**src/rtl/mem_store_pkg.sv**
```systemverilog
// Shared constants for the commit-side store writer: op codes, FSM encoding, IO addresses.
// Op-id width and SB/SH/SW/ADD codes mirror the project-wide defines.
package mem_store_pkg;

  localparam int OP_ID_W = 6;

  localparam logic [OP_ID_W-1:0] OP_ADD = 6'd1;
  localparam logic [OP_ID_W-1:0] OP_SB  = 6'd18;
  localparam logic [OP_ID_W-1:0] OP_SH  = 6'd19;
  localparam logic [OP_ID_W-1:0] OP_SW  = 6'd20;

  // UART data and status registers; byte writes here may be throttled.
  localparam logic [31:0] IO_ADDR_TX   = 32'h0003_0000;
  localparam logic [31:0] IO_ADDR_STAT = 32'h0003_0004;

  typedef enum logic [1:0] {
    ST_IDLE  = 2'd0,
    ST_REQ   = 2'd1,
    ST_WRITE = 2'd2,
    ST_DONE  = 2'd3
  } state_t;

  function automatic logic is_store(input logic [OP_ID_W-1:0] op);
    return (op == OP_SB) || (op == OP_SH) || (op == OP_SW);
  endfunction

  // Index of the last byte to write: SB=0, SH=1, SW=3.
  function automatic logic [1:0] last_byte(input logic [OP_ID_W-1:0] op);
    case (op)
      OP_SB:   return 2'd0;
      OP_SH:   return 2'd1;
      default: return 2'd3;
    endcase
  endfunction

endpackage

```
**src/rtl/mem_store_writer_if.sv**
```systemverilog
// ROB commit, arbiter handshake and RAM byte-bus signals of the store writer.
// master = the store writer, slave = its environment (ROB, LSB, arbiter, RAM).
interface mem_store_writer_if #(parameter int ADDR_W = 32);
  import mem_store_pkg::*;

  logic               ROB_input_valid;
  logic [OP_ID_W-1:0] ROB_OP_ID;
  logic [31:0]        ROB_value;
  logic [ADDR_W-1:0]  ROB_addr;
  logic               ROB_store_full;
  logic               LSB_store_empty;
  logic               ARB_req;
  logic               ARB_grant;
  logic [ADDR_W-1:0]  mem_a;
  logic [7:0]         mem_dout;
  logic               mem_wr;
  logic               io_buffer_full;
  logic               store_overflow;

  modport master (
    input  ROB_input_valid, ROB_OP_ID, ROB_value, ROB_addr, ARB_grant, io_buffer_full,
    output ROB_store_full, LSB_store_empty, ARB_req, mem_a, mem_dout, mem_wr, store_overflow
  );

  modport slave (
    output ROB_input_valid, ROB_OP_ID, ROB_value, ROB_addr, ARB_grant, io_buffer_full,
    input  ROB_store_full, LSB_store_empty, ARB_req, mem_a, mem_dout, mem_wr, store_overflow
  );

endinterface

```
**src/rtl/store_fifo.sv**
```systemverilog
// In-order synchronous FIFO holding committed store entries; DEPTH must be a power of two >= 2.
// A push into a full FIFO is accepted only when a pop happens in the same cycle.
module store_fifo #(
  parameter int DEPTH = 4,
  parameter int WIDTH = 8,
  localparam int PTR_W = $clog2(DEPTH),
  localparam int CNT_W = $clog2(DEPTH) + 1
) (
  input  logic             clk,
  input  logic             rst,
  input  logic             i_en,
  input  logic             i_push,
  input  logic [WIDTH-1:0] i_data,
  input  logic             i_pop,
  output logic [WIDTH-1:0] o_data,
  output logic             o_full,
  output logic             o_empty,
  output logic [CNT_W-1:0] o_count
);

  logic [WIDTH-1:0] r_mem [DEPTH];
  logic [PTR_W-1:0] r_wr_ptr;
  logic [PTR_W-1:0] r_rd_ptr;
  logic [CNT_W-1:0] r_count;
  logic             w_do_push;
  logic             w_do_pop;

  assign o_full    = (r_count == CNT_W'(DEPTH));
  assign o_empty   = (r_count == '0);
  assign o_count   = r_count;
  assign o_data    = r_mem[r_rd_ptr];
  assign w_do_pop  = i_en && i_pop && !o_empty;
  assign w_do_push = i_en && i_push && (!o_full || w_do_pop);

  // Pointers are PTR_W bits wide, so they wrap modulo DEPTH on their own.
  always_ff @(posedge clk) begin
    if (rst) begin
      r_wr_ptr <= '0;
      r_rd_ptr <= '0;
      r_count  <= '0;
    end else begin
      if (w_do_push) r_wr_ptr <= r_wr_ptr + 1'b1;
      if (w_do_pop)  r_rd_ptr <= r_rd_ptr + 1'b1;
      case ({w_do_push, w_do_pop})
        2'b10:   r_count <= r_count + 1'b1;
        2'b01:   r_count <= r_count - 1'b1;
        default: r_count <= r_count;
      endcase
    end
  end

  // NOTE: storage has no reset; validity is tracked solely by the pointers and count.
  always_ff @(posedge clk) begin
    if (w_do_push) r_mem[r_wr_ptr] <= i_data;
  end

endmodule

```
**src/rtl/mem_store_writer.sv**
```systemverilog
// Commit-side store engine: buffers SB/SH/SW entries and writes them byte-wise, little-endian.
// Optional MEM_STORE_IO_THROTTLE_EN: stall UART-address bytes while io_buffer_full is high.
module mem_store_writer
  import mem_store_pkg::*;
#(
  parameter int DEPTH  = 4,
  parameter int ADDR_W = 32
) (
  input logic                clk,
  input logic                rst,
  input logic                rdy,
  mem_store_writer_if.master bus
);

  localparam int ENT_W = OP_ID_W + ADDR_W + 32;
  localparam int CNT_W = $clog2(DEPTH) + 1;

  state_t              r_state;
  logic [1:0]          r_k;
  logic [1:0]          r_last;
  logic [ADDR_W-1:0]   r_addr;
  logic [31:0]         r_value;
  logic                r_arb_req;
  logic                r_mem_wr;
  logic [ADDR_W-1:0]   r_mem_a;
  logic [7:0]          r_mem_dout;
  logic                r_overflow;

  logic                w_push_req;
  logic                w_pop;
  logic                w_stall;
  logic                w_fifo_full;
  logic                w_fifo_empty;
  logic [CNT_W-1:0]    w_fifo_count;
  logic [ENT_W-1:0]    w_push_data;
  logic [ENT_W-1:0]    w_head;
  logic [OP_ID_W-1:0]  w_head_op;
  logic [ADDR_W-1:0]   w_head_addr;
  logic [31:0]         w_head_value;
  logic [1:0]          w_next_k;

  assign w_push_req   = bus.ROB_input_valid && is_store(bus.ROB_OP_ID);
  assign w_push_data  = {bus.ROB_OP_ID, bus.ROB_addr, bus.ROB_value};
  assign w_head_op    = w_head[ENT_W-1 -: OP_ID_W];
  assign w_head_addr  = w_head[32 +: ADDR_W];
  assign w_head_value = w_head[31:0];
  assign w_next_k     = r_k + 2'd1;
  assign w_pop        = (r_state == ST_WRITE) && (r_k == r_last) && !w_stall;

`ifdef MEM_STORE_IO_THROTTLE_EN
  assign w_stall = (r_state == ST_WRITE) && bus.io_buffer_full &&
                   ((r_mem_a == ADDR_W'(IO_ADDR_TX)) || (r_mem_a == ADDR_W'(IO_ADDR_STAT)));
`else
  logic w_io_full_unused;
  assign w_io_full_unused = bus.io_buffer_full;
  assign w_stall          = 1'b0;
`endif

  store_fifo #(
    .DEPTH (DEPTH),
    .WIDTH (ENT_W)
  ) u_fifo (
    .clk     (clk),
    .rst     (rst),
    .i_en    (rdy),
    .i_push  (w_push_req),
    .i_data  (w_push_data),
    .i_pop   (w_pop),
    .o_data  (w_head),
    .o_full  (w_fifo_full),
    .o_empty (w_fifo_empty),
    .o_count (w_fifo_count)
  );

  assign bus.ROB_store_full  = w_fifo_full;
  assign bus.LSB_store_empty = (w_fifo_count == '0) && (r_state == ST_IDLE);
  assign bus.ARB_req         = r_arb_req;
  assign bus.mem_a           = r_mem_a;
  assign bus.mem_dout        = r_mem_dout;
  assign bus.mem_wr          = r_mem_wr && !w_stall;
  assign bus.store_overflow  = r_overflow;

  // Bus outputs are registered one step ahead: the edge that picks byte k+1 also drives it.
  always_ff @(posedge clk) begin
    if (rst) begin
      r_state    <= ST_IDLE;
      r_k        <= '0;
      r_last     <= '0;
      r_addr     <= '0;
      r_value    <= '0;
      r_arb_req  <= 1'b0;
      r_mem_wr   <= 1'b0;
      r_mem_a    <= '0;
      r_mem_dout <= '0;
      r_overflow <= 1'b0;
    end else if (rdy) begin
      if (w_push_req && w_fifo_full && !w_pop) r_overflow <= 1'b1;
      case (r_state)
        ST_IDLE: begin
          if (!w_fifo_empty) begin
            r_state   <= ST_REQ;
            r_arb_req <= 1'b1;
          end
        end
        ST_REQ: begin
          if (bus.ARB_grant) begin
            r_addr     <= w_head_addr;
            r_value    <= w_head_value;
            r_last     <= last_byte(w_head_op);
            r_k        <= 2'd0;
            r_mem_a    <= w_head_addr;
            r_mem_dout <= w_head_value[7:0];
            r_mem_wr   <= 1'b1;
            r_state    <= ST_WRITE;
          end
        end
        ST_WRITE: begin
          if (!w_stall) begin
            if (r_k == r_last) begin
              r_mem_wr  <= 1'b0;
              r_arb_req <= 1'b0;
              r_state   <= ST_DONE;
            end else begin
              r_k        <= w_next_k;
              r_mem_a    <= r_addr + ADDR_W'(w_next_k);
              r_mem_dout <= r_value[{w_next_k, 3'b000} +: 8];
            end
          end
        end
        ST_DONE: r_state <= ST_IDLE;
        default: r_state <= ST_IDLE;
      endcase
    end
  end

endmodule

```
**src/flat_wrapper.sv**
```systemverilog
// flat-port wrapper written by rule: the top's interface ports become plain ports
module mem_store_writer_flat import mem_store_pkg::*;
#(
  parameter int DEPTH  = 4,
  parameter int ADDR_W = 32
)
  (clk, rst, rdy, bus_ROB_input_valid, bus_ROB_OP_ID, bus_ROB_value, bus_ROB_addr, bus_ARB_grant, bus_io_buffer_full, bus_ROB_store_full, bus_LSB_store_empty, bus_ARB_req, bus_mem_a, bus_mem_dout, bus_mem_wr, bus_store_overflow);
  mem_store_writer_if #(.ADDR_W(ADDR_W)) bus_i ();
  input logic clk;
  input logic rst;
  input logic rdy;
  input wire logic [$bits(bus_i.ROB_input_valid)-1:0] bus_ROB_input_valid;
  input wire logic [$bits(bus_i.ROB_OP_ID)-1:0] bus_ROB_OP_ID;
  input wire logic [$bits(bus_i.ROB_value)-1:0] bus_ROB_value;
  input wire logic [$bits(bus_i.ROB_addr)-1:0] bus_ROB_addr;
  input wire logic [$bits(bus_i.ARB_grant)-1:0] bus_ARB_grant;
  input wire logic [$bits(bus_i.io_buffer_full)-1:0] bus_io_buffer_full;
  output wire logic [$bits(bus_i.ROB_store_full)-1:0] bus_ROB_store_full;
  output wire logic [$bits(bus_i.LSB_store_empty)-1:0] bus_LSB_store_empty;
  output wire logic [$bits(bus_i.ARB_req)-1:0] bus_ARB_req;
  output wire logic [$bits(bus_i.mem_a)-1:0] bus_mem_a;
  output wire logic [$bits(bus_i.mem_dout)-1:0] bus_mem_dout;
  output wire logic [$bits(bus_i.mem_wr)-1:0] bus_mem_wr;
  output wire logic [$bits(bus_i.store_overflow)-1:0] bus_store_overflow;
  assign bus_i.ROB_input_valid = bus_ROB_input_valid;
  assign bus_i.ROB_OP_ID = bus_ROB_OP_ID;
  assign bus_i.ROB_value = bus_ROB_value;
  assign bus_i.ROB_addr = bus_ROB_addr;
  assign bus_i.ARB_grant = bus_ARB_grant;
  assign bus_i.io_buffer_full = bus_io_buffer_full;
  assign bus_ROB_store_full = bus_i.ROB_store_full;
  assign bus_LSB_store_empty = bus_i.LSB_store_empty;
  assign bus_ARB_req = bus_i.ARB_req;
  assign bus_mem_a = bus_i.mem_a;
  assign bus_mem_dout = bus_i.mem_dout;
  assign bus_mem_wr = bus_i.mem_wr;
  assign bus_store_overflow = bus_i.store_overflow;
  mem_store_writer #(.DEPTH(DEPTH), .ADDR_W(ADDR_W)) u_core (.clk(clk), .rst(rst), .rdy(rdy), .bus(bus_i));
endmodule
```
**config.mk**
```make
export PLATFORM = asap7
export DESIGN_NAME = mem_store_writer_flat
export DESIGN_NICKNAME = d
export VERILOG_FILES = /design/src/rtl/mem_store_pkg.sv /design/src/rtl/mem_store_writer_if.sv /design/src/rtl/store_fifo.sv /design/src/rtl/mem_store_writer.sv /design/src/flat_wrapper.sv
export SDC_FILE = /design/constraint.sdc
export NUM_CORES = 1
export LEC_CHECK = 0
export BUFFER_PORTS_ARGS = -buffer_cell BUFx2_ASAP7_75t_R
export CAP_MARGIN = 20
export CORE_MARGIN = 2
export CORE_UTILIZATION = 50
export CORNER = TC
export DETAILED_ROUTE_END_ITERATION = 8
export PLACE_DENSITY = 0.7
export SLEW_MARGIN = 20
export SYNTH_ARGS = -nofsm -noshare
export SYNTH_HDL_FRONTEND = slang
export SYNTH_SLANG_ARGS = --single-unit
export TNS_END_PERCENT = 1
```
**constraint.sdc**
```tcl
# times in ps, capacitances in fF
create_clock -name clk -period 560 [get_ports clk]
set_input_delay 112 -clock clk [delete_from_list [all_inputs] [get_ports clk]]
set_output_delay 112 -clock clk [all_outputs]
set_load 0.5 [all_outputs]
```
**asap7_excerpts/config.mk**
```make
# Some lines of asap7/config.mk
# The design's config.mk overrides what is set with ?=.
export DONT_USE_CELLS          = *x1p*_ASAP7* *xp*_ASAP7*
export DONT_USE_CELLS          += SDF* ICG*
export IO_PLACER_H             ?= M4
export IO_PLACER_V             ?= M5
export PLACE_DENSITY ?= 0.60
export MIN_ROUTING_LAYER       ?= M2
export MIN_CLK_ROUTING_LAYER   ?= M4
export MAX_ROUTING_LAYER       ?= M7
```
**asap7_excerpts/tech.lef**
```lef
# Some lines of asap7/lef/asap7_tech_1x_201209.lef
LAYER M1
  TYPE ROUTING ;
  DIRECTION VERTICAL ;
  PITCH 0.036 ;
  WIDTH 0.018 ;
END M1
LAYER M2
  TYPE ROUTING ;
  DIRECTION HORIZONTAL ;
  WIDTH 0.018 ;
  PITCH 0.045 0.036 ;
END M2
LAYER M3
  TYPE ROUTING ;
  DIRECTION VERTICAL ;
  PITCH 0.036 ;
  WIDTH 0.018 ;
END M3
LAYER M4
  TYPE ROUTING ;
  DIRECTION HORIZONTAL ;
  PITCH 0.048 ;
  WIDTH 0.024 ;
END M4
LAYER M5
  TYPE ROUTING ;
  DIRECTION VERTICAL ;
  PITCH 0.048 ;
  WIDTH 0.024 ;
END M5
LAYER M6
  TYPE ROUTING ;
  DIRECTION HORIZONTAL ;
  PITCH 0.064 ;
  WIDTH 0.032 ;
END M6
LAYER M7
  TYPE ROUTING ;
  DIRECTION VERTICAL ;
  PITCH 0.064 ;
  WIDTH 0.032 ;
  TYPE ROUTING ;
  DIRECTION VERTICAL ;
END M7
# Some lines of asap7/lef/asap7sc7p5t_28_R_1x_220121a.lef
SITE asap7sc7p5t
  CLASS CORE ;
  SIZE 0.054 BY 0.270 ;
END asap7sc7p5t
```
**asap7_excerpts/setRC.tcl**
```tcl
# Some lines of asap7/setRC.tcl
# kohm/um and fF/um, for estimates until the routed wires are extracted.
set_layer_rc -layer M2 -resistance 4.62311E-02 -capacitance 1.84542E-01
set_layer_rc -layer M3 -resistance 3.63251E-02 -capacitance 1.53955E-01
set_layer_rc -layer M4 -resistance 2.03083E-02 -capacitance 1.89434E-01
set_layer_rc -layer M5 -resistance 1.93005E-02 -capacitance 1.71593E-01
set_layer_rc -layer M6 -resistance 1.18619E-02 -capacitance 1.76146E-01
set_layer_rc -layer M7 -resistance 1.25311E-02 -capacitance 1.47030E-01
set_wire_rc -signal -resistance 3.23151E-02 -capacitance 1.73323E-01
set_wire_rc -clock -resistance 5.13971E-02 -capacitance 1.44549E-01
```
**asap7_excerpts/cells.lib**
```liberty
/* Excerpt of the cell library that the flow read, with its values unchanged. Cells: for some kinds
   of gate, the type with the most instances after synthesis of the first run. Some cells of the
   worst setup path after synthesis of the first run are included. Delay tables are given for some
   arcs of that path. All files have the units and conditions of the first. Everything else is left
   out. */
/* asap7/lib/NLDM/asap7sc7p5t_AO_RVT_TT_nldm_211120.lib.gz */
library (asap7sc7p5t_AO_RVT_TT_nldm_211120) {
  delay_model : table_lookup;
  capacitive_load_unit (1,ff);
  leakage_power_unit : "1pW";
  time_unit : "1ps";
  voltage_unit : "1V";
  nom_temperature : 25;
  nom_voltage : 0.7;
  operating_conditions (PVT_0P7V_25C) {
    process : 1;
    temperature : 25;
    voltage : 0.7;
  }
  lu_table_template (delay_template_7x7_x1) {
    variable_1 : input_net_transition;
    variable_2 : total_output_net_capacitance;
  }
  cell (AO21x1_ASAP7_75t_R) {
    area : 0.08748;
    leakage_power () {
      value : 121.333;
    }
    pin (Y) {
      direction : output;
      function : "(A1 * A2) + (B)";
    }
    pin (A1) {
      direction : input;
      capacitance : 0.556025;
      rise_capacitance : 0.556025;
      fall_capacitance : 0.547479;
    }
    pin (A2) {
      direction : input;
      capacitance : 0.57002;
      rise_capacitance : 0.57002;
      fall_capacitance : 0.56961;
    }
    pin (B) {
      direction : input;
      capacitance : 0.570737;
      rise_capacitance : 0.56451;
      fall_capacitance : 0.570737;
    }
  }
  cell (AOI21x1_ASAP7_75t_R) {
    area : 0.11664;
    pin (Y) {
      direction : output;
      function : "(!A1 * !B) + (!A2 * !B)";
      timing () {
        related_pin : "A1";
        timing_sense : negative_unate;
        timing_type : combinational;
        cell_rise (delay_template_7x7_x1) {
          index_1 ("5, 10, 20, 40, 80, 160, 320");
          index_2 ("0.36, 0.72, 1.44, 2.88, 5.76, 11.52, 23.04");
          values ( \
            "8.22399, 9.76198, 12.7172, 18.4167, 29.631, 51.928, 96.4664", \
            "9.4793, 11.0027, 13.9756, 19.7324, 31.0021, 53.3398, 97.9314", \
            "11.3523, 13.1862, 16.4899, 22.2574, 33.635, 56.0495, 100.545", \
            "14.0244, 16.2676, 20.1967, 27.066, 38.7575, 61.2457, 105.968", \
            "17.652, 20.5983, 25.655, 34.1031, 48.176, 71.9546, 116.575", \
            "22.6712, 26.352, 33.1994, 44.1674, 61.6613, 90.2957, 138.16", \
            "30.0148, 35.0415, 43.6457, 58.3242, 81.2766, 117.094, 175.025" \
          );
        }
      }
    }
    pin (A1) {
      direction : input;
      capacitance : 1.11252;
      rise_capacitance : 1.09883;
      fall_capacitance : 1.11252;
    }
    pin (A2) {
      direction : input;
      capacitance : 0.963289;
      rise_capacitance : 0.963289;
      fall_capacitance : 0.962465;
    }
    pin (B) {
      direction : input;
      capacitance : 1.13437;
      rise_capacitance : 1.13437;
      fall_capacitance : 1.1324;
    }
  }
}
/* asap7/lib/NLDM/asap7sc7p5t_SEQ_RVT_TT_nldm_220123.lib */
library (asap7sc7p5t_SEQ_RVT_TT_nldm_220123) {
  lu_table_template (delay_template_7x7) {
    variable_1 : input_net_transition;
    variable_2 : total_output_net_capacitance;
  }
  cell (DFFHQNx1_ASAP7_75t_R) {
    area : 0.2916;
    leakage_power () {
      value : 229.737;
    }
    pin (QN) {
      direction : output;
      function : "IQN";
      timing () {
        related_pin : "CLK";
        timing_sense : non_unate;
        timing_type : rising_edge;
        cell_fall (delay_template_7x7) {
          index_1 ("5, 10, 20, 40, 80, 160, 320");
          index_2 ("0.72, 1.44, 2.88, 5.76, 11.52, 23.04, 46.08");
          values ( \
            "45.3965, 50.6291, 58.9449, 71.3712, 92.0028, 130.155, 205.035", \
            "47.1353, 52.3665, 60.6831, 73.1098, 93.7363, 131.906, 206.78", \
            "50.4067, 55.6394, 63.9543, 76.3841, 97.0178, 135.181, 210.049", \
            "56.0443, 61.2689, 69.5821, 82.014, 102.663, 140.816, 215.688", \
            "63.7522, 69.0054, 77.3232, 89.7627, 110.403, 148.556, 223.446", \
            "74.2208, 79.4393, 87.7537, 100.194, 120.85, 159.017, 233.905", \
            "88.24, 93.4425, 101.744, 114.199, 134.848, 173.039, 247.907" \
          );
        }
      }
    }
    pin (CLK) {
      direction : input;
      capacitance : 0.474736;
      rise_capacitance : 0.474467;
      fall_capacitance : 0.474736;
    }
    pin (D) {
      direction : input;
      capacitance : 0.558822;
      rise_capacitance : 0.558822;
      fall_capacitance : 0.555706;
    }
    ff (IQN,IQNN) {
      clocked_on : "CLK";
      next_state : "!D";
    }
  }
}
/* asap7/lib/NLDM/asap7sc7p5t_SIMPLE_RVT_TT_nldm_211120.lib.gz */
library (asap7sc7p5t_SIMPLE_RVT_TT_nldm_211120) {
  lu_table_template (delay_template_7x7_x1) {
    variable_1 : input_net_transition;
    variable_2 : total_output_net_capacitance;
  }
  cell (NAND2x1_ASAP7_75t_R) {
    area : 0.08748;
    leakage_power () {
      value : 91.2355;
    }
    pin (Y) {
      direction : output;
      function : "(!A) + (!B)";
    }
    pin (A) {
      direction : input;
      capacitance : 0.990183;
      rise_capacitance : 0.990183;
      fall_capacitance : 0.953971;
    }
    pin (B) {
      direction : input;
      capacitance : 0.990331;
      rise_capacitance : 0.988843;
      fall_capacitance : 0.990331;
    }
  }
  cell (OR3x2_ASAP7_75t_R) {
    area : 0.10206;
    pin (Y) {
      direction : output;
      function : "(A) + (B) + (C)";
      timing () {
        related_pin : "A";
        timing_sense : positive_unate;
        timing_type : combinational;
        cell_fall (delay_template_7x7_x1) {
          index_1 ("5, 10, 20, 40, 80, 160, 320");
          index_2 ("1.44, 2.88, 5.76, 11.52, 23.04, 46.08, 92.16");
          values ( \
            "32.7039, 36.8597, 43.4766, 54.4898, 74.2525, 112.086, 187.126", \
            "33.7631, 37.9103, 44.5326, 55.5677, 75.3461, 113.181, 188.191", \
            "36.3587, 40.5017, 47.1283, 58.1856, 77.9579, 115.821, 190.845", \
            "42.4764, 46.6006, 53.2146, 64.2504, 84.0302, 121.874, 196.896", \
            "52.5045, 56.7362, 63.5344, 74.794, 94.5942, 132.389, 207.349", \
            "66.9713, 71.4375, 78.422, 89.8172, 109.93, 147.933, 222.669", \
            "87.2224, 92.1889, 99.6189, 111.441, 131.646, 169.746, 245.161" \
          );
        }
      }
    }
    pin (A) {
      direction : input;
      capacitance : 0.59146;
      rise_capacitance : 0.59146;
      fall_capacitance : 0.590717;
    }
    pin (B) {
      direction : input;
      capacitance : 0.551112;
      rise_capacitance : 0.539741;
      fall_capacitance : 0.551112;
    }
    pin (C) {
      direction : input;
      capacitance : 0.58047;
      rise_capacitance : 0.568895;
      fall_capacitance : 0.58047;
    }
  }
}
```
# The excerpt's cells in the synthesized netlist of the first run
synth_cells_by_type:
  columns: ["lib_cell", "n", "total_area_um2"]
  rows:
  - ["DFFHQNx1", 402, 117.223]
  - ["AO21x1", 262, 22.920]
  - ["NAND2x1", 247, 21.608]
  - ["AOI21x1", 8, 0.933]
  - ["OR3x2", 1, 0.102]
  - ["other types (30)", 1139, 102.454]
  - ["total", 2059, 265.239]

# Slew, load and delay along the worst setup path after synthesis of the first run
# OpenSTA, ideal clock, no wires.
synth_launch:
  path_type: "register to register"
  launch_clk_at_ps: 0.0
synth_path_arcs:
  columns: ["lib_cell", "pins", "edges", "input_slew_ps", "output_load_fF", "cell_delay_ps", "t_out_ps"]
  rows:
  - ["DFFHQNx1", "CLK to QN", "rise to fall", 0.0, 0.53, 42.3, 42.3]
  - ["BUFx2", "A to Y", "fall to fall", 17.1, 4.58, 28.9, 71.2]
  - ["INVx1", "A to Y", "fall to rise", 19.9, 3.84, 24.9, 96.1]
  - ["AND2x2", "B to Y", "rise to rise", 37.1, 3.54, 33.6, 129.6]
  - ["OR2x2", "A to Y", "rise to rise", 21.3, 2.58, 27.0, 156.6]
  - ["FAx1", "B to CON", "rise to fall", 16.0, 2.98, 32.4, 189.0]
  - ["OR5x1", "E to Y", "fall to fall", 50.2, 0.63, 52.3, 241.3]
  - ["BUFx3", "A to Y", "fall to fall", 15.6, 4.53, 24.8, 266.1]
  - ["OR3x2", "A to Y", "fall to fall", 14.9, 3.79, 41.3, 307.4]
  - ["OR5x1", "D to Y", "fall to fall", 22.6, 3.02, 60.7, 368.1]
  - ["OR3x1", "C to Y", "fall to fall", 32.6, 2.06, 39.7, 407.7]
  - ["XNOR2x1", "B to Y", "fall to fall", 21.3, 1.11, 24.4, 432.1]
  - ["AOI21x1", "A1 to Y", "fall to rise", 16.3, 0.56, 11.6, 443.7]
synth_path_end:
  arrival_time_ps: 443.7
  t_required_ps: 539.3
  slack_ps: 95.6

==> reports/qor.csv, run 1 <==
metric;value;unit
die_width;27.03;um
clk_transition_reported_paths;19;ps
layout-drive-gt1-share;32.08;%
synthesis.instances;2059;
worst_pin_slew;267.2;ps
max_slew_violations;0;
power-per-cell-area;6298;nW/um^2
worst_ep_required_time;642;ps
first_global_vias;15260;
tritoncts_num_sinks;402;
number_of_vias_after_detailed_routing;17450;
max_cap_violations;0;
floorplan.core_area;520.5;sq um
finalNonFillerCells;2266;
cts-buffers-inserted;22;
postSynthAreaPerCell;0.1288;sq um
cts-resized-gates;0;
run_status;finished, final reports clean;
buffer_ports.inserted;119;
yosys-top-cells-area;DFFHQNx1 (44%), AO21x1 (8.6%), OA211x2 (8.6%);
synthesis.yosys.warnings;1;
worst_clock_skew;9.019;ps
worst_hold_path_type;primary input to flip-flop;
antenna_violating_nets_post_route;0;
worstSkewPairLatency;93;ps
antenna_cells_inserted;0;
fill_cells;2682;
fp-row-count;84;
synth_top_area_share;44.20;%
setup.worst_path.end_class;flip-flop;
io_pins;121;
postCtsSetupRepairBufs;0;
finalWorstSetupSlack;64.55;ps
dr.pass1.iters;4;
grt_pass1_wl;8235;um
totalWireLength;5358;um
final_nets;2162;
setup.worst_path.class;flip-flop to flip-flop;
place.gp.congestion;0.5623;
critical_path_peak_fanout;16;
synth.yosys.seq_area_share;44.20;%
r2r_setup_slack;65;ps
slew_headroom;16.49;%
grt.total_usage;8.527;%
post-route-drc-count;0;
timing.final.crit_share;88.47;%
grt_remaining_overflow;0;
final_common_cell;DFFHQNx1;
critPathLaunchType;flip-flop;
worst-endpoint-arrival;577;ps
leakagePower;284.5;nW
mappedNetlistNets;2136;
tritoncts;done;
dieArea;730.7;sq um
hold_buffers;0;
hold_viol;0;
netlist-cell-type-count;35;
syn_std_cell_area;265.2;sq um
start_util;50.96;%
dpl_ws;75.80;ps
avgViaCountPerCell;7.701;
fmaxAchievable;2018;MHz
wl_per_cell;2.365;um
setup_total_negative_slack;0;ps
syn_to_layout_area_delta;5.503;%
grt_setup_unrepaired;no;
post-synth-top-area-cell;DFFHQNx1;
layout_common_cells;DFFHQNx1 (400), AO21x1 (262), NAND2x1 (247), INVx1 (221), OA211x2 (196);
drtIter0Drc;580;
clockBufferDepth;3;
ys_ff_latch;402;
post-dp-hpwl;3519;um
timing.final.crit_period;495.4;ps
vdd.ir_drop.worst;2.474;mV
maximum_level_of_the_cts_h_tree;1;
chipHeight;27.03;um
root_buffer;BUFx8;
finalSetupViolCount;0;
layout.core_utilization;53.76;%
dp_cells;2227;
grt_start_max_net_pins;114;
[worst max-delay path: stages (launching register included)]
cell      delay (ps)
DFFHQNx1          82
INVx1             25
AND2x2            35
OR2x2             31
FAx1              25
OR5x1             58
OR3x2             62
OR5x1             68
OR3x1             41
AND3x1            20
OA211x2           31
[metal layers]
metal	vias up	GRT usage, %	routed length (um)
M7	-	0	0
M6	0	0	0
M5	0	2.225	196
M4	112	2.157	540
M3	882	14.88	2242
M2	9574	22.56	2378
M1	6883	-	-
[cell usage after synthesis]
cell type / count
XNOR2x1: 2
AND2x2: 128
AND3x1: 26
BUFx3: 19
NAND2x1: 247
OR4x1: 10
AOI221x1: 1
BUFx2: 121
XNOR2x2: 11
AO22x1: 6
OR3x1: 45
AO21x1: 262
NAND3x1: 3
AOI21x1: 8
AND5x1: 1
AND3x4: 2
OR3x2: 1
AOI22x1: 1
AOI211x1: 19
OA211x2: 196
BUFx4f: 2
OA21x2: 109
AO32x1: 1
INVx1: 222
DFFHQNx1: 402
OR5x1: 5
OAI21x1: 30
AO221x1: 13
NOR2x1: 119
BUFx6f: 8
OR2x2: 22
FAx1: 1
XOR2x2: 11
AND4x1: 4
INVx2: 1
[where the power goes]
part	internal, mW	switching (mW)	total [mW]
sequential	0.924	0.0327	0.957
clock	0.316	0.291	0.606
combinational	0.113	0.0858	0.199
total	1.35	0.409	1.76
[cell type report]
class / count / area [sq um] / area share, %
multi-input combinational: 1284 / 126.4 / 45.16
sequential: 402 / 117.3 / 41.91
timing repair buffer: 152 / 12.50 / 4.465
inverter: 223 / 9.783 / 3.496
clock buffer: 34 / 8.486 / 3.032
tap: 168 / 4.899 / 1.751
clock inverter: 3 / 0.5249 / 0.1876
[sequential cells by signal, summed over array words and instances, names as in the netlist, 3 cells and up, named ones only]
register / flops
u_core.u_fifo.o_count: 3
u_core.u_fifo.r_mem: 280
u_core.bus.mem_a: 32
u_core.bus.mem_dout: 8
u_core.r_addr: 32
u_core.r_value: 32
[logic make-up (layout without fill, tap and decap cells)]
| family | count (synthesis) | in the layout | share of synthesized area (%) |
|---|---|---|---|
| buf+inv | 373 | 412 | 8.163 |
| compound gates | 646 | 646 | 25.57 |
| flops | 402 | 402 | 44.20 |
| simple gates | 613 | 613 | 20.54 |
| xor+xnor | 24 | 24 | 1.462 |
| fa+ha+maj | 1 | 1 | 0.07696 |
[final timing paths]
kind / from / to / cells after the start
hold reg to reg: u_core.u_fifo.r_mem[2][68] / u_core.u_fifo.r_mem[2][68] / 1
hold / removal: bus_ROB_value[21] / u_core.u_fifo.r_mem[0][21] / 2
setup / recovery: u_core.r_k[0] / u_core.bus.mem_a[27] / 10
setup reg to reg: u_core.r_k[0] / u_core.bus.mem_a[27] / 10
[per-stage QoR]
| stage | cell area (sq um) | power, mW | hold WS (ps) |
|---|---|---|---|
| 3_5_place_dp | 270.5 | 1.185 | 51.26 |
| 5_1_grt | 279.8 | 1.803 | 37.90 |
| 4_1_cts | 279.5 | 1.770 | 39.23 |
| 3_3_place_gp | 270.5 | 1.183 | 51.05 |
| 6_report | 279.8 | 1.762 | 42.16 |
| 2_1_floorplan | 265.2 | 1.146 | 49.48 |
(Power assumes the default switching activity.)
==> inputs of run 2 (changes only) <==
--- a/config.mk
+++ b/config.mk
@@ -8,10 +8,9 @@
 export BUFFER_PORTS_ARGS = -buffer_cell BUFx2_ASAP7_75t_R
 export CAP_MARGIN = 20
 export CORE_MARGIN = 2
-export CORE_UTILIZATION = 50
+export CORE_UTILIZATION = 45
 export CORNER = TC
 export DETAILED_ROUTE_END_ITERATION = 8
-export PLACE_DENSITY = 0.7
 export SLEW_MARGIN = 20
 export SYNTH_ARGS = -nofsm -noshare
 export SYNTH_HDL_FRONTEND = slang
==> constraint.sdc (replaced) <==
# times in ps, capacitances in fF
create_clock -name clk -period 560 [get_ports clk]
set_input_delay 112 -clock clk [delete_from_list [all_inputs] [get_ports clk]]
set_output_delay 112 -clock clk [all_outputs]
set_load 10 [all_outputs]
==> run 2 against run 1 <==
Sequential power about the same. Critical path type unchanged. Critical endpoint unchanged. Highest routed layer unchanged. Global-route usage is 0.22 points lower. Critical path depth did not move. Via count is essentially flat. Setup slack better by 0.44 ps.
==> reports/qor.csv, run 2 (synthesis results as in run 1) <==
metric;value;unit;change
run_status;finished, final reports clean;;
syn_to_layout_area_delta;5.706;%;
finalSetupViolCount;0;;unchanged
root_buffer;BUFx8;;
worst_ep_required_time;646;ps;+4 ps
tritoncts_num_sinks;402;;unchanged
setup.worst_path.end_class;flip-flop;;
worst_hold_path_type;primary input to flip-flop;;
setup_total_negative_slack;0;ps;unchanged
avgViaCountPerCell;7.677;;-0.32%
switching_share;23.48;%;+0.27 points
dp_cells;2237;;+0.45%
die_width;28.28;um;+4.6%
wl_per_cell;2.490;um;+5.3%
fp-row-count;89;;+6.0%
drtIter0Drc;451;;-22%
antenna_violating_nets_post_route;0;;unchanged
final_nets;2162;;unchanged
timing.final.crit_period;495.0;ps;-0.4357 ps
most_frequent_cell_on_the_critical_path;OR5x1;;
power-per-cell-area;6357;nW/um^2;+0.94%
critPathMaxStageDelay;83;ps;+2 ps
critPathLaunchType;flip-flop;;
grt.total_usage;8.308;%;-0.22 points
dieArea;799.6;sq um;+9.4%
vdd.ir_drop.worst;2.521;mV;+1.9%
first_global_vias;15520;;+1.7%
number_of_vias_after_detailed_routing;17450;;-0.011%
finalWorstSetupSlack;64.99;ps;+0.4357 ps
power_switching;0.4185;mW;+2.3%
critical_path.cell_chain;INVx1 -> AND2x2 -> OR2x2 -> FAx1 -> OR5x1 -> OR3x2 -> OR5x1 -> OR3x1 -> AND3x1 -> OA211x2;;
seqCellArea;117.3;sq um;unchanged
maximum_level_of_the_cts_h_tree;1;;unchanged
post-dp-hpwl;3663;um;+4.1%
dr.pass1.iters;5;;+1
timing.final.crit_share;88.40;%;about the same
grt_pass1_wl;8655;um;+5.1%
final_common_cell;DFFHQNx1;;
start_util;45.63;%;-5.3 points
worst_clock_skew;9.997;ps;+0.9776 ps
max_cap_violations;0;;unchanged
fmaxAchievable;2020;MHz;about the same
post-route-drc-count;0;;unchanged
chipHeight;28.28;um;+4.6%
buffer_ports.inserted;119;;unchanged
clockBufferDepth;3;;unchanged
r2r.worst_path.cells;10;;unchanged
pwr-share-comb;11.7;%;+0.4 points
fill_cells;3004;;+12%
place.gp.congestion;0.5492;;-2.3%
setup.worst_path.class;flip-flop to flip-flop;;
finalNonFillerCells;2273;;+0.31%
hold_buffers;0;;unchanged
critical_path_peak_fanout;16;;unchanged
worst-endpoint-arrival;581;ps;+4 ps
grt_remaining_overflow;0;;unchanged
clk_transition_reported_paths;22;ps;+3 ps
antenna_cells_inserted;0;;unchanged
layout_common_cells;DFFHQNx1 (400), AO21x1 (262), NAND2x1 (247), INVx1 (221), OA211x2 (196);;
share_clk_of_total_power;34.6;%;+0.2 points
critical-path-slowest-cell;DFFHQNx1;;
worst_hold_slack;41.00;ps;-1.163 ps
internal_power;1.364;mW;+0.78%
floorplan.core_area;581.3;sq um;+12%
layout-drive-gt1-share;31.98;%;-0.097 points
slew_headroom;40.59;%;+24 points
worst_pin_slew;190.1;ps;-77.10 ps
grt_start_max_net_pins;110;;-3.5%
totalWireLength;5659;um;+5.6%
worstSkewPairLatency;94;ps;about the same
hold_path_depth;2;;unchanged
cts-resized-gates;0;;unchanged
grt_setup_unrepaired;no;;
max_slew_violations;0;;unchanged
io_pins;121;;unchanged
max_ffs_per_register;280;;unchanged
hold_viol;0;;unchanged
dpl_ws;73.69;ps;-2.117 ps
cts-buffers-inserted;23;;+4.5%
leakagePower;285.6;nW;+0.40%
largest-register;u_core.u_fifo.r_mem;;
layout.core_utilization;48.23;%;-5.5 points
multi_input_comb_area;126.4;sq um;unchanged
tritoncts;done;;
power.share.sequential;53.7;%;-0.6 points
r2r_setup_slack;65;ps;about the same
postCtsSetupRepairBufs;0;;unchanged
## run 2: cell types whose count changed in the layout (fill, tap and decap cells not counted)
cell and delta:
CKINVDCx6p67 -1, INVx5 -1, BUFx10 +1, CKINVDCx11 +1, INVx3 -1, BUFx6f -3
BUFx24 +2, BUFx4f -4, BUFx2 +3
## run 2: through the flow
step                      total power, mW  area (sq um)
after CTS                           1.791         279.9
final                               1.782         280.4
after floorplan                     1.154         265.2
after global routing                1.825         280.4
after detailed placement            1.194         270.9
after global placement              1.192         270.9
## run 2: critical path, delay by kind of cell, from the launching register on
family	cells	cell delay [ps]
buf+inv	1	25
fa+ha+maj	1	26
flops	1	83
compound gates	1	31
simple gates	7	315
## run 2: per-layer routing
metal / GRT usage, % / wire [um]
M2: 22.06 / 2571
M3: 14.92 / 2418
M4: 1.866 / 492
M5: 1.878 / 176
M6: 0 / 0
M7: 0 / 0
## run 2: path summary, 6_finish.rpt
| kind | from | end |
|---|---|---|
| worst max-delay path | u_core.r_k[0] | u_core.bus.mem_a[27] |
| worst min-delay path | bus_ROB_value[12] | u_core.u_fifo.r_mem[0][12] |
| worst max register to register | u_core.r_k[0] | u_core.bus.mem_a[27] |
| worst min register to register | u_core.u_fifo.r_mem[2][68] | u_core.u_fifo.r_mem[2][68] |
## run 2: power by group through the flow
stage / Clock, mW / Sequential, mW / Combinational (mW)
6_report: 0.617 / 0.958 / 0.208
3_3_place_gp: 0 / 0.986 / 0.206
2_1_floorplan: 0 / 0.984 / 0.170
5_1_grt: 0.647 / 0.959 / 0.219
3_5_place_dp: 0 / 0.987 / 0.207
4_1_cts: 0.624 / 0.959 / 0.208
## run 2: cell type report
class	instances	area share, %
Multi-Input combinational cell	1284	45.07
Sequential cell	402	41.83
Timing Repair Buffer	151	4.529
Inverter	223	3.489
Clock buffer	34	3.094
Tap cell	178	1.851
Clock inverter	1	0.1352
==> inputs of run 3 (changes only) <==
--- a/config.mk
+++ b/config.mk
@@ -5,12 +5,14 @@
 export SDC_FILE = /design/constraint.sdc
 export NUM_CORES = 1
 export LEC_CHECK = 0
+export ABC_AREA = 1
 export BUFFER_PORTS_ARGS = -buffer_cell BUFx2_ASAP7_75t_R
 export CAP_MARGIN = 20
 export CORE_MARGIN = 2
 export CORE_UTILIZATION = 45
 export CORNER = TC
 export DETAILED_ROUTE_END_ITERATION = 8
+export GPL_ROUTABILITY_DRIVEN = 0
 export SLEW_MARGIN = 20
 export SYNTH_ARGS = -nofsm -noshare
 export SYNTH_HDL_FRONTEND = slang
==> run 3 against run 2 <==
Sequential share of layout area shrank 2.1 points. Power grew 5.6%. Routed wire length grew 2.1%. Via count grew 5.3%. Die area grew 4.8%. Synthesized area grew 5.6%. Count of clock-buffer cells in the layout grew 3. Cell count grew 12%. Register-to-register slack lost 5 ps. Combinational power grew 40%.
==> reports/qor.csv, run 3 <==
metric;value;unit;change
run_status;finished, final reports clean;;
placedInstanceArea;284.8;sq um;+5.1%
leakagePower;291.1;nW;+1.9%
netlist-cell-type-count;35;;unchanged
tritoncts_num_sinks;402;;unchanged
wl_per_cell;2.275;um;-8.6%
die_width;28.95;um;+2.4%
synth.yosys.seq_area_share;41.84;%;-2.4 points
yosys-top-cells-area;DFFHQNx1 (42%), AO21x1 (14%), NOR2x1 (8.6%);;
r2r_setup_slack;60;ps;-5 ps
postCtsSetupRepairBufs;0;;unchanged
cts-buffers-inserted;23;;unchanged
dp_cells;2498;;+12%
fp-row-count;91;;+2.2%
layout_common_cells;AO21x1 (454), DFFHQNx1 (400), INVx1 (342), NOR2x1 (276), OA21x2 (214);;
synth_common_cells;AO21x1 (454), DFFHQNx1 (402), INVx1 (345);;
clk_transition_reported_paths;17;ps;-4 ps
antenna_violating_nets_post_route;0;;unchanged
max_slew_violations;0;;unchanged
r2r.worst_path.cells;13;;+3
setup.worst_path.end;u_core.bus.mem_a[19];;
finalSetupViolCount;0;;unchanged
setup.worst_path.class;flip-flop to flip-flop;;
syn_std_cell_area;280.2;sq um;+5.6%
largest-register;u_core.u_fifo.r_mem;;
maximum_level_of_the_cts_h_tree;1;;unchanged
worst-path-buf-inv;2;;+1
grt_setup_unrepaired;no;;
grt.total_usage;8.139;%;-0.17 points
critical_path.cell_chain;INVx1 -> NOR2x1 -> NOR2x1 -> INVx1 -> FAx1 -> NOR2x1 -> AND3x1 -> NAND2x1 -> NOR2x1 -> NAND2x1 -> AND2x2 -> OAI21x1 -> AOI21x1;;
timing.final.crit_period;500.2;ps;+5.170 ps
most_frequent_cell_on_the_critical_path;NOR2x1;;
hold_viol;0;;unchanged
worst_clock_skew;10.59;ps;+0.5941 ps
setup.worst_path.end_class;flip-flop;;
critPathTopFamily;simple AND/OR/NAND/NOR gates;;
buffer_ports.inserted;119;;unchanged
post-dp-hpwl;3802;um;+3.8%
hold_buffers;0;;unchanged
grt_start_max_net_pins;138;;+25%
async_flop_share;0;%;unchanged
ys_ff_latch;402;;unchanged
slew_headroom;29.06;%;-12 points
critical-path-slowest-cell;DFFHQNx1;;
io_pins;121;;unchanged
critical_path_peak_fanout;8;;-8
critical_path.reg2reg.endpoint;u_core.bus.mem_a[19];;
grt_remaining_overflow;0;;unchanged
dieArea;838.2;sq um;+4.8%
layout.core_utilization;48.21;%;about the same
critPathMaxStageDelay;81;ps;-2 ps
antenna_cells_inserted;0;;unchanged
clockBufferDepth;3;;unchanged
critPathLaunchType;flip-flop;;
synth_top_area_share;41.84;%;-2.4 points
max_ffs_per_register;280;;unchanged
post-synth-top-area-cell;DFFHQNx1;;
grt_pass1_wl;8890;um;+2.7%
worst_hold_path_type;primary input to flip-flop;;
postSynthAreaPerCell;0.1209;sq um;-6.2%
worst_pin_slew;227.0;ps;+36.90 ps
number_of_vias_after_detailed_routing;18380;;+5.3%
power-per-cell-area;6381;nW/um^2;+0.37%
worst-endpoint-arrival;572;ps;-9 ps
critical_path.startpoint;u_core.r_k[0];;
post-route-drc-count;0;;unchanged
first_global_vias;16420;;+5.8%
cp_num_cells;13;;+3
mappedNetlistNets;2395;;+12%
chipHeight;28.95;um;+2.4%
setup_total_negative_slack;0;ps;unchanged
start_util;45.80;%;+0.18 points
synth_top_flop_cell;DFFHQNx1;;
cts-resized-gates;0;;unchanged
layout-drive-gt1-share;21.42;%;-11 points
timing.final.crit_share;89.32;%;+0.92 points
most_instantiated_library_cell_after_synthesis;AO21x1;;
avgViaCountPerCell;7.235;;-5.7%
worst_ep_required_time;632;ps;-14 ps
worstSkewPairLatency;95;ps;about the same
totalWireLength;5779;um;+2.1%
tritoncts;done;;
root_buffer;BUFx8;;
final_common_cell;AO21x1;;
floorplan.core_area;611.6;sq um;+5.2%
finalInstanceArea;294.9;sq um;+5.2%
synthesis.yosys.warnings;1;;unchanged
r2r_start;u_core.r_k[0];;
dr.pass1.iters;4;;-1
fmaxAchievable;1999;MHz;-1.0%
max_cap_violations;0;;unchanged
drtIter0Drc;375;;-17%
synthesis.instances;2318;;+13%
finalNonFillerCells;2540;;+12%
final_nets;2420;;+12%
vdd.ir_drop.worst;2.196;mV;-13%
design_power_total;1.882;mW;+5.6%
syn_to_layout_area_delta;5.256;%;
-- run 3: cell count changes after synthesis, moves of 14 or more --
| cell | delta |
|---|---|
| BUFx2 | -18 |
| AOI211x1 | -14 |
| OA211x2 | -187 |
| INVx1 | +123 |
| OA21x2 | +105 |
| NOR2x1 | +157 |
| NAND2x1 | -80 |
| AND2x2 | -64 |
| AO21x1 | +192 |
| OR2x2 | -21 |
| OR3x1 | -19 |
| AOI21x1 | +93 |
-- run 3: cell type report --
class	instances	area [sq um]
Fill cell	3266	316.8
Tap cell	182	5.307
Multi-Input combinational cell	1418	134.6
Timing Repair Buffer	150	12.92
Inverter	348	15.34
Clock inverter	3	0.2479
Clock buffer	37	9.244
Sequential cell	402	117.3
-- run 3: cell families after synthesis --
group,share of synthesized area [%]
compound gates,29.03
simple gates,18.53
buf+inv,10.13
flops,41.84
xor+xnor,0.4007
fa+ha+maj,0.07286
-- run 3: per-stage QoR --
step	hold slack [ps]	setup slack [ps]
after floorplan	49.15	141.7
after global placement	50.93	82.47
after detailed placement	52.41	75.40
after CTS	36.91	65.54
after global routing	35.41	36.49
final	42.55	59.82
-- run 3: worst min-delay path by stage --
stage | startpoint | to | cells past startpoint
final | bus_ROB_value[12] | u_core.u_fifo.r_mem[3][12] | 2
after detailed placement | u_core.u_fifo.r_mem[2][68] | u_core.u_fifo.r_mem[2][68] | 1
after global placement | u_core.u_fifo.r_mem[2][68] | u_core.u_fifo.r_mem[2][68] | 1
after CTS | bus_ROB_value[8] | u_core.u_fifo.r_mem[3][8] | 2
after floorplan | u_core.u_fifo.r_mem[2][68] | u_core.u_fifo.r_mem[2][68] | 1
after global routing | bus_ROB_value[10] | u_core.u_fifo.r_mem[3][10] | 2
-- run 3: report_power, final --
part / switching (mW) / internal [mW]
clock network: 0.296 / 0.343
registers: 0.0233 / 0.926
logic: 0.166 / 0.126
total: 0.486 / 1.40
-- run 3: routing by layer --
layer / routed length, um / track usage, % / up-vias
M7: 0 / 0 / -
M6: 0 / 0 / 0
M5: 152 / 1.622 / 0
M4: 461 / 1.543 / 94
M3: 2503 / 14.87 / 791
M2: 2661 / 21.71 / 10040
M1: - / - / 7458
